### config.mk
export PLATFORM = ihp-sg13g2
export DESIGN_NAME = riscv_mstage_lsu
export DESIGN_NICKNAME = d
export VERILOG_FILES = /design/src/rtl/riscv_mstage_lsu.sv
export SDC_FILE = /design/constraint.sdc
export NUM_CORES = 1
export LEC_CHECK = 0
export BUFFER_PORTS_ARGS = -buffer_cell sg13g2_buf_4
export CAP_MARGIN = 10
export CORE_ASPECT_RATIO = 1.25
export CORE_UTILIZATION = 54
export CTS_BUF_LIST = sg13g2_buf_2 sg13g2_buf_4 sg13g2_buf_8
export CTS_CLUSTER_DIAMETER = 30
export DETAILED_ROUTE_END_ITERATION = 10
export PLACE_DENSITY = 0.87
export SYNTH_ARGS = -nofsm -noshare
export SYNTH_HDL_FRONTEND = slang
export SYNTH_SLANG_ARGS = --single-unit
### constraint.sdc
create_clock -name i_riscv_mstage_clk -period 1.5 [get_ports i_riscv_mstage_clk]
set_input_delay 0.225 -clock i_riscv_mstage_clk [delete_from_list [all_inputs] [get_ports i_riscv_mstage_clk]]
set_output_delay 0.225 -clock i_riscv_mstage_clk [all_outputs]
set_load 0.02 [all_outputs]
### src/rtl/riscv_mstage_lsu.sv
// riscv_mstage_lsu
// Memory-stage load/store unit. It sits behind the E/M pipeline register and
// uses the ALU result as the effective address. It drives a request/grant/response
// doubleword bus, aligns and extends load data, and stalls the pipeline while an
// access is outstanding.
// Optional watchdog: define RISCV_MSTAGE_TIMEOUT_EN to abort accesses that stay
// in REQ/WAIT for TIMEOUT_CYCLES cycles. The abort is reported on o_riscv_mstage_buserr.
module riscv_mstage_lsu #(
    parameter int width          = 64,
    parameter int TIMEOUT_CYCLES = 255
) (
    input  logic             i_riscv_mstage_clk,
    input  logic             i_riscv_mstage_rst,
    input  logic             i_riscv_mstage_valid,
    input  logic             i_riscv_mstage_memread,
    input  logic             i_riscv_mstage_memwrite,
    input  logic [2:0]       i_riscv_mstage_memext,
    input  logic [width-1:0] i_riscv_mstage_aluresult,
    input  logic [width-1:0] i_riscv_mstage_storedata,
    output logic             o_riscv_mstage_req,
    output logic             o_riscv_mstage_we,
    output logic [width-1:0] o_riscv_mstage_addr,
    output logic [width-1:0] o_riscv_mstage_wdata,
    output logic [7:0]       o_riscv_mstage_strb,
    input  logic             i_riscv_mstage_gnt,
    input  logic             i_riscv_mstage_rvalid,
    input  logic [width-1:0] i_riscv_mstage_rdata,
    output logic [width-1:0] o_riscv_mstage_loaddata,
    output logic             o_riscv_mstage_done,
    output logic             o_riscv_mstage_stall,
    output logic             o_riscv_mstage_misaligned,
    output logic             o_riscv_mstage_buserr
);

    typedef enum logic [1:0] {IDLE, REQ, WAIT, RESP} state_t;

    state_t             state;
    logic               req_q;
    logic               we_q;
    logic [width-1:0]   addr_q;
    logic [width-1:0]   wdata_q;
    logic [7:0]         strb_q;
    logic               done_q;
    logic [width-1:0]   loaddata_q;
    logic [2:0]         off_q;
    logic [2:0]         ext_q;

    logic               memop;
    logic [1:0]         size;
    logic               mis_raw;
    logic [7:0]         strb_n;
    logic [2:0]         ext_n;
    logic [5:0]         sh;
    logic [width-1:0]   rshift;
    logic [width-1:0]   load_ext;
    logic               timeout_hit;

    assign memop = i_riscv_mstage_valid & (i_riscv_mstage_memread | i_riscv_mstage_memwrite);
    assign sh    = {i_riscv_mstage_aluresult[2:0], 3'b000};

    // Decode access size; a load with 111 or a store with bit2 set acts as a doubleword
    always_comb begin
        size  = i_riscv_mstage_memext[1:0];
        ext_n = i_riscv_mstage_memext;
        if (i_riscv_mstage_memread) begin
            if (i_riscv_mstage_memext == 3'b111) begin
                size  = 2'b11;
                ext_n = 3'b011;
            end
        end else if (i_riscv_mstage_memext[2]) begin
            size  = 2'b11;
            ext_n = 3'b011;
        end
    end

    // Natural-alignment check and byte strobes for the decoded size
    always_comb begin
        mis_raw = 1'b0;
        strb_n  = 8'hFF;
        case (size)
            2'b00: begin
                mis_raw = 1'b0;
                strb_n  = 8'h01 << i_riscv_mstage_aluresult[2:0];
            end
            2'b01: begin
                mis_raw = i_riscv_mstage_aluresult[0];
                strb_n  = 8'h03 << i_riscv_mstage_aluresult[2:0];
            end
            2'b10: begin
                mis_raw = |i_riscv_mstage_aluresult[1:0];
                strb_n  = 8'h0F << i_riscv_mstage_aluresult[2:0];
            end
            default: begin
                mis_raw = |i_riscv_mstage_aluresult[2:0];
                strb_n  = 8'hFF;
            end
        endcase
    end

    assign rshift = i_riscv_mstage_rdata >> {off_q, 3'b000};

    // Sign- or zero-extend the lane-shifted read data according to the latched load code
    always_comb begin
        load_ext = rshift;
        case (ext_q)
            3'b000:  load_ext = {{(width-8){rshift[7]}},   rshift[7:0]};
            3'b001:  load_ext = {{(width-16){rshift[15]}}, rshift[15:0]};
            3'b010:  load_ext = {{(width-32){rshift[31]}}, rshift[31:0]};
            3'b100:  load_ext = {{(width-8){1'b0}},        rshift[7:0]};
            3'b101:  load_ext = {{(width-16){1'b0}},       rshift[15:0]};
            3'b110:  load_ext = {{(width-32){1'b0}},       rshift[31:0]};
            default: load_ext = rshift;
        endcase
    end

`ifdef RISCV_MSTAGE_TIMEOUT_EN
    localparam int CNT_W = $clog2(TIMEOUT_CYCLES + 1);

    logic [CNT_W-1:0] tmo_cnt;
    logic             buserr_q;

    assign timeout_hit = (tmo_cnt == CNT_W'(TIMEOUT_CYCLES - 1));

    // Watchdog counts cycles spent in the current REQ or WAIT and restarts on every state entry
    always_ff @(posedge i_riscv_mstage_clk or negedge i_riscv_mstage_rst) begin
        if (!i_riscv_mstage_rst) begin
            tmo_cnt <= '0;
        end else if ((state == REQ && !i_riscv_mstage_gnt) || state == WAIT) begin
            tmo_cnt <= tmo_cnt + 1'b1;
        end else begin
            tmo_cnt <= '0;
        end
    end

    assign o_riscv_mstage_buserr = buserr_q;
`else
    assign timeout_hit = 1'b0;
    // Without the watchdog an access can never be aborted, so this is constant zero
    assign o_riscv_mstage_buserr = (TIMEOUT_CYCLES < 0);
`endif

    // Access sequencer: latch the request in IDLE, hold it until grant, collect the load data, then report done
    always_ff @(posedge i_riscv_mstage_clk or negedge i_riscv_mstage_rst) begin
        if (!i_riscv_mstage_rst) begin
            state      <= IDLE;
            req_q      <= 1'b0;
            we_q       <= 1'b0;
            addr_q     <= '0;
            wdata_q    <= '0;
            strb_q     <= '0;
            done_q     <= 1'b0;
            loaddata_q <= '0;
            off_q      <= '0;
            ext_q      <= '0;
`ifdef RISCV_MSTAGE_TIMEOUT_EN
            buserr_q   <= 1'b0;
`endif
        end else begin
            done_q <= 1'b0;
`ifdef RISCV_MSTAGE_TIMEOUT_EN
            buserr_q <= 1'b0;
`endif
            case (state)
                IDLE: begin
                    if (memop && !mis_raw) begin
                        state   <= REQ;
                        req_q   <= 1'b1;
                        we_q    <= ~i_riscv_mstage_memread;
                        addr_q  <= {i_riscv_mstage_aluresult[width-1:3], 3'b000};
                        wdata_q <= i_riscv_mstage_storedata << sh;
                        strb_q  <= strb_n;
                        off_q   <= i_riscv_mstage_aluresult[2:0];
                        ext_q   <= ext_n;
                    end
                end
                REQ: begin
                    if (i_riscv_mstage_gnt) begin
                        req_q <= 1'b0;
                        if (we_q) begin
                            state  <= RESP;
                            done_q <= 1'b1;
                        end else if (i_riscv_mstage_rvalid) begin
                            loaddata_q <= load_ext;
                            state      <= RESP;
                            done_q     <= 1'b1;
                        end else begin
                            state <= WAIT;
                        end
                    end else if (timeout_hit) begin
                        req_q  <= 1'b0;
                        state  <= RESP;
                        done_q <= 1'b1;
`ifdef RISCV_MSTAGE_TIMEOUT_EN
                        buserr_q <= 1'b1;
`endif
                    end
                end
                WAIT: begin
                    if (i_riscv_mstage_rvalid) begin
                        loaddata_q <= load_ext;
                        state      <= RESP;
                        done_q     <= 1'b1;
                    end else if (timeout_hit) begin
                        state  <= RESP;
                        done_q <= 1'b1;
`ifdef RISCV_MSTAGE_TIMEOUT_EN
                        buserr_q <= 1'b1;
`endif
                    end
                end
                RESP: begin
                    state <= IDLE;
                end
                default: begin
                    state <= IDLE;
                end
            endcase
        end
    end

    assign o_riscv_mstage_req        = req_q;
    assign o_riscv_mstage_we         = we_q;
    assign o_riscv_mstage_addr       = addr_q;
    assign o_riscv_mstage_wdata      = wdata_q;
    assign o_riscv_mstage_strb       = strb_q;
    assign o_riscv_mstage_done       = done_q;
    assign o_riscv_mstage_loaddata   = loaddata_q;
    assign o_riscv_mstage_misaligned = i_riscv_mstage_rst & memop & mis_raw & (state == IDLE);
    assign o_riscv_mstage_stall      = i_riscv_mstage_rst & memop & ~mis_raw & (state != RESP);

endmodule

# == After elaboration in Yosys (flattened, before gate mapping) ==
# Index checks and enable logic that the tools add are counted.
# totals
ff_bits,208
latch_bits,0
ramBits,0
mem_bits_ro,0
inputBits,202
out_inout_bits,206
elab_cells,79
mem_count,0
# op_classes
n_addsub,0
mul,0
div,0
order_cmp,0
n_eq_ne,16
shifts,5
n_mux,26
bitwise,9
reduce_logical,13
# ops
op,count
64-bit one-hot mux with 6 select lines,1
64-bit two-way mux,3
64-bit one-hot mux with 2 select lines,1
64-bit by 6-bit left shift with 64-bit output,1
64-bit by 6-bit right shift with 64-bit output,1
8-bit one-hot mux with 3 select lines,1
2-bit two-way mux,7
3-bit == test (second input constant),4
2-bit inequality test (second input constant),5
3-bit AND reduction,3
2-bit one-hot mux with 4 select lines,1
1-bit by 3-bit left shift with 8-bit output (first input constant),1
2-bit by 3-bit left shift with 8-bit output (first input constant),1
4-bit by 3-bit left shift with 8-bit output (first input constant),1
1-bit two-way mux,7
1-bit bitwise AND,6
2-bit == test (second input constant),3
3-bit two-way mux,2
2-bit by 1-bit == test with 1-bit output (second input constant),2
2-bit logical NOT,2
1-bit one-hot mux with 2 select lines,2
2-bit nonzero test,2
3-bit by 1-bit == test with 1-bit output (second input constant),1
3-bit by 2-bit == test with 1-bit output (second input constant),1
9 further kinds,10

# == Longest topological paths before layout ==
# depth
ltp_word,9
depth_mapped,10
mapped_depth_nobuf,5

# == Least setup slack after synthesis ==
# Ideal clock, no wire load.
# synth_path
kind,register to register
from,register off_q[0]
to,register loaddata_q[33] (netlist: o_riscv_mstage_loaddata[33])
setup_time_ps,128
t_arrival_ps,1232
required_time_ps,1372
slack_ps,140
path_stages_with_launch,11
n_path_buf,5
period_less_slack_ps,1360
cell_sequence,dfrbpq_1 -> buf_8 -> buf_16 -> mux2_1 -> mux4_1 -> a22oi_1 -> buf_4 -> and3_1 -> buf_8 -> buf_16 -> a22oi_1
# synth_between
elab_chain_len,6
# synth_lines
item,line,rtl
"start, declared",45,logic [2:0] off_q;
"start signal, assigned",172,off_q <= i_riscv_mstage_aluresult[2:0];
64-bit by 6-bit right shift with 64-bit output (*),100,"assign rshift = i_riscv_mstage_rdata >> {off_q, 3'b000};"
64-bit one-hot mux with 6 select lines (*),105,case (ext_q)
64-bit two-way mux (*),"182, 199",
64-bit two-way mux,179,if (we_q) begin
64-bit two-way mux,177,if (i_riscv_mstage_gnt) begin
64-bit one-hot mux with 2 select lines (*),163,case (state)
"end signal, assigned",183,loaddata_q <= load_ext;
"end signal, assigned",200,loaddata_q <= load_ext;
"end, declared",44,logic [width-1:0] loaddata_q;
# Every way passes the cells marked *; elsewhere a longest branch is shown, timed or not. The select of a mux whose other input is x is not followed.
# A chain may end at the register's enable or synchronous reset.

# == Worst setup path in the final report ==
# layout_path
from,register state[0]
to,register wdata_q[14] (netlist: o_riscv_mstage_wdata[14])
# layout_between
elab_chain_len,2
# layout_lines
item,line,rtl
"start, declared",37,state_t state;
"start signal, assigned",145,state <= IDLE;
"start signal, assigned",166,state <= REQ;
"start signal, assigned",180,state <= RESP;
2-bit logical NOT,163,
2-bit AND reduction (no line),-,
"end signal, assigned",170,wdata_q <= i_riscv_mstage_storedata << sh;
"end, declared",41,logic [width-1:0] wdata_q;
# Every way passes these cells.

==> impl_metrics.ini <==
[synthesis]
total_of_flip_flops_plus_latches_after_synthesis = 208
ys_dominant_reg_cell = dfrbpq_1
synth_cell_types = 34
synth.yosys.warnings = 1
synthesized_instance_count = 1122
mappedNetlistArea_um2 = 21240
post_synth.cell_area_avg_um2 = 18.93
sequential_to_total_area_share_from_yosys_stat = 0.4799

[floorplan]
floorplan.tapcells = 0
top_level_ports = 408
floorplan.die.height_um = 256.7
die_area_um2 = 54520
row_count = 58
start_util = 0.5484
placeableCoreArea_um2 = 38730
floorplan.die.width_um = 212.4

[run_status]
run_status = finished, final reports clean

[global_routing]
grt_start_max_net_pins = 9
antenna_found_initial = 0
via_count_of_the_first_global_routing_pass = 11630
gr-total-overflow = 0
globalRouteTotalUtil = 0.1489
grt_pass1_wl_mm = 91.57

[pwr]
p_leak_nw = 870.8
power.density_cell_area_nw_per_um2 = 974.7
peakVddDrop_mv = 15.24
p_total_mw = 28.92

[setup_path]
r2r.worst_path.cells = 9
worst_ep_arrival_ps = 1610
r2r_start = state[0]
worst-endpoint-required_ps = 1650
crit_top_cell = buf_8
timing.reg2reg.setup_slack_ps = 40
critPathTopFamily = buffers and inverters
crit_path_top_delay_cell = dfrbpq_2
worstPathCellList = or3_1 > a221oi_1 > buf_8 > buf_1 > buf_8 > buf_8 > buf_8 > nand3_1 > o21ai_1
endpoint_type_of_the_worst_setup_path = flop
timing.critical_path.slowest_cell_delay_ps = 210
critPathBufInv = 5
reg2reg_to = o_riscv_mstage_wdata[14]
setup.worst_path.start_class = flop
worst-setup-path-type = reg2reg
timing.critical_path.fanout_max = 8

[flow_run]
maxCapViolCount = 0

[clocking]
clock_latency_ps = 290
cts_tree = done
clockRootBuffer = buf_8
cts_hold_buf = 0
worst_setup_hold_path_clk_slew_ps = 30
numClockSinks = 208
clk_path_buf_depth = 3
cts_max_level = 3
cts_buffers = 55

[route]
first_pass_iters = 5
postRouteAntennaNets = 0
detailroute.via_count = 11580
route.detailed.drc = 0
routed_wl_per_cell_um = 35.92
detail_route.vias_per_cell = 6.665
routed_wire_length_mm = 62.42
drt-initial-drc-count = 884

[sta]
report.final.setup_viol = 0
timing_hold_violations_final = 0
period_minus_slack_ps = 1461
drv_fanout = 0
maxSlewViolCount = 0
period_share = 0.9739
finClkSkew_ps = 12.89
maxClockFrequency_mhz = 684.5
maxSlewHeadroom = 0.8469
worst_pin_slew_ps = 383.8

[placed_design]
finalWeightedCongestion = 0.6007
place.port_buffers = 403
place.detailed.hpwl_mm = 49.44

[layout]
final_layout_size_suffix_gt1_frac = 0.3147
nFillCells = 1459
ant_diodes = 0
final_core_utilization = 0.7663
layout.cells.most_common_list = 415 x buf_4, 205 x dfrbpq_1, 171 x mux2_1
design.final.nets = 1909
layout-area-overhead-vs-synth_pct = 39.74
final_common_cell = buf_4

[worst_hold_path]
hold_path_class = in2reg
endpoint_of_the_worst_hold_timing_path = o_riscv_mstage_we
worstHoldStart = i_riscv_mstage_memread
worst_hold_path.num_cells = 2
## sequential cells by signal (all words and copies together) (netlist names)
register and flops:
off_q 3, o_riscv_mstage_loaddata 64, o_riscv_mstage_we 1, o_riscv_mstage_done 1, o_riscv_mstage_addr 61, ext_q 3, o_riscv_mstage_wdata 64, o_riscv_mstage_strb 8
state 2, o_riscv_mstage_req 1
## synth_stat cells (17+ instances only)
library cell,n,area share
o21ai_1,61,0.026
nand2b_1,18,0.0077
inv_1,88,0.023
nand3_1,17,0.0073
nand2_1,42,0.014
dfrbpq_1,208,0.48
a21oi_1,71,0.030
a22oi_1,97,0.050
mux2_1,171,0.15
buf_2,27,0.012
nor3_1,19,0.0081
a221oi_1,17,0.012
buf_1,52,0.018
and2_1,23,0.0098
mux4_1,40,0.072
nor2_1,104,0.036
## cell families (layout without fill, tap and decap cells)
kind of cell	Yosys count	in the layout	synth area share
AND/OR/NAND/NOR	258	258	0.1007
AO/OA/AOI/OAI	251	251	0.1207
multiplexers	211	211	0.2179
flip-flops	208	208	0.4799
buffers and inverters	191	804	0.07913
XOR/XNOR	2	2	0.001367
other	1	4	0.0003418
## routing by layer
layer	share of wire	GRT usage	wire length [µm]	up-vias
Metal4	0.080	0.01858	4979	4
Metal5	0.00048	0	30	-
Metal2	0.51	0.3915	32140	5535
Metal3	0.40	0.2077	25270	642
Metal1	-	-	-	5403
## metrics by stage
step | instances | setup slack, ps | hold slack [ps] | instance area (µm²) | TNS, ps
5_1_grt | 1738 | -40.60 | 83.87 | 29670 | -138.2
3_5_place_dp | 1647 | -281.2 | 286.0 | 27880 | -5518
2_1_floorplan | 1125 | 140.0 | 296.9 | 21260 | 0
4_1_cts | 1737 | 0.8054 | 90.02 | 29640 | 0
3_3_place_gp | 1643 | 9.825 | 276.3 | 27850 | 0
6_report | 1738 | 39.10 | 115.3 | 29670 | 0
## worst max path at each step
stage,cells past startpoint,startpoint,slack (ps),endpoint
5_1_grt,9,state[0],-40,ext_q[2]
3_5_place_dp,11,i_riscv_mstage_memext[0],-280,o_riscv_mstage_wdata[14]
3_3_place_gp,7,i_riscv_mstage_memext[0],10,o_riscv_mstage_addr[35]
2_1_floorplan,10,off_q[0],140,o_riscv_mstage_loaddata[33]
4_1_cts,9,state[1],0.8,o_riscv_mstage_wdata[14]
6_report,9,state[0],40,o_riscv_mstage_wdata[14]
## what timing repair did
action | in CTS | in global routing
setup buffers | 2 | 3
endpoints found under the setup margin | 26 | 96
resized for setup | 6 | 10
pin swaps | 0 | 2
## report_power, final
group	switching [mW]	internal, mW
Clock	1.88	3.27
Combinational	5.64	5.68
Sequential	1.21	11.2
Total	8.74	20.2
## area by class of cell
type | count | area, µm² | area share
clock buffers | 65 | 1533 | 0.05167
clock inverters | 23 | 190.5 | 0.006420
inverters | 90 | 497.1 | 0.01675
multi-input cells | 722 | 9359 | 0.3154
flip-flops and latches | 208 | 10200 | 0.3436
tie cells | 4 | 29.03 | 0.0009783
repair buffers | 626 | 7871 | 0.2652
Note: power is estimated with default switching activity, not from simulation.
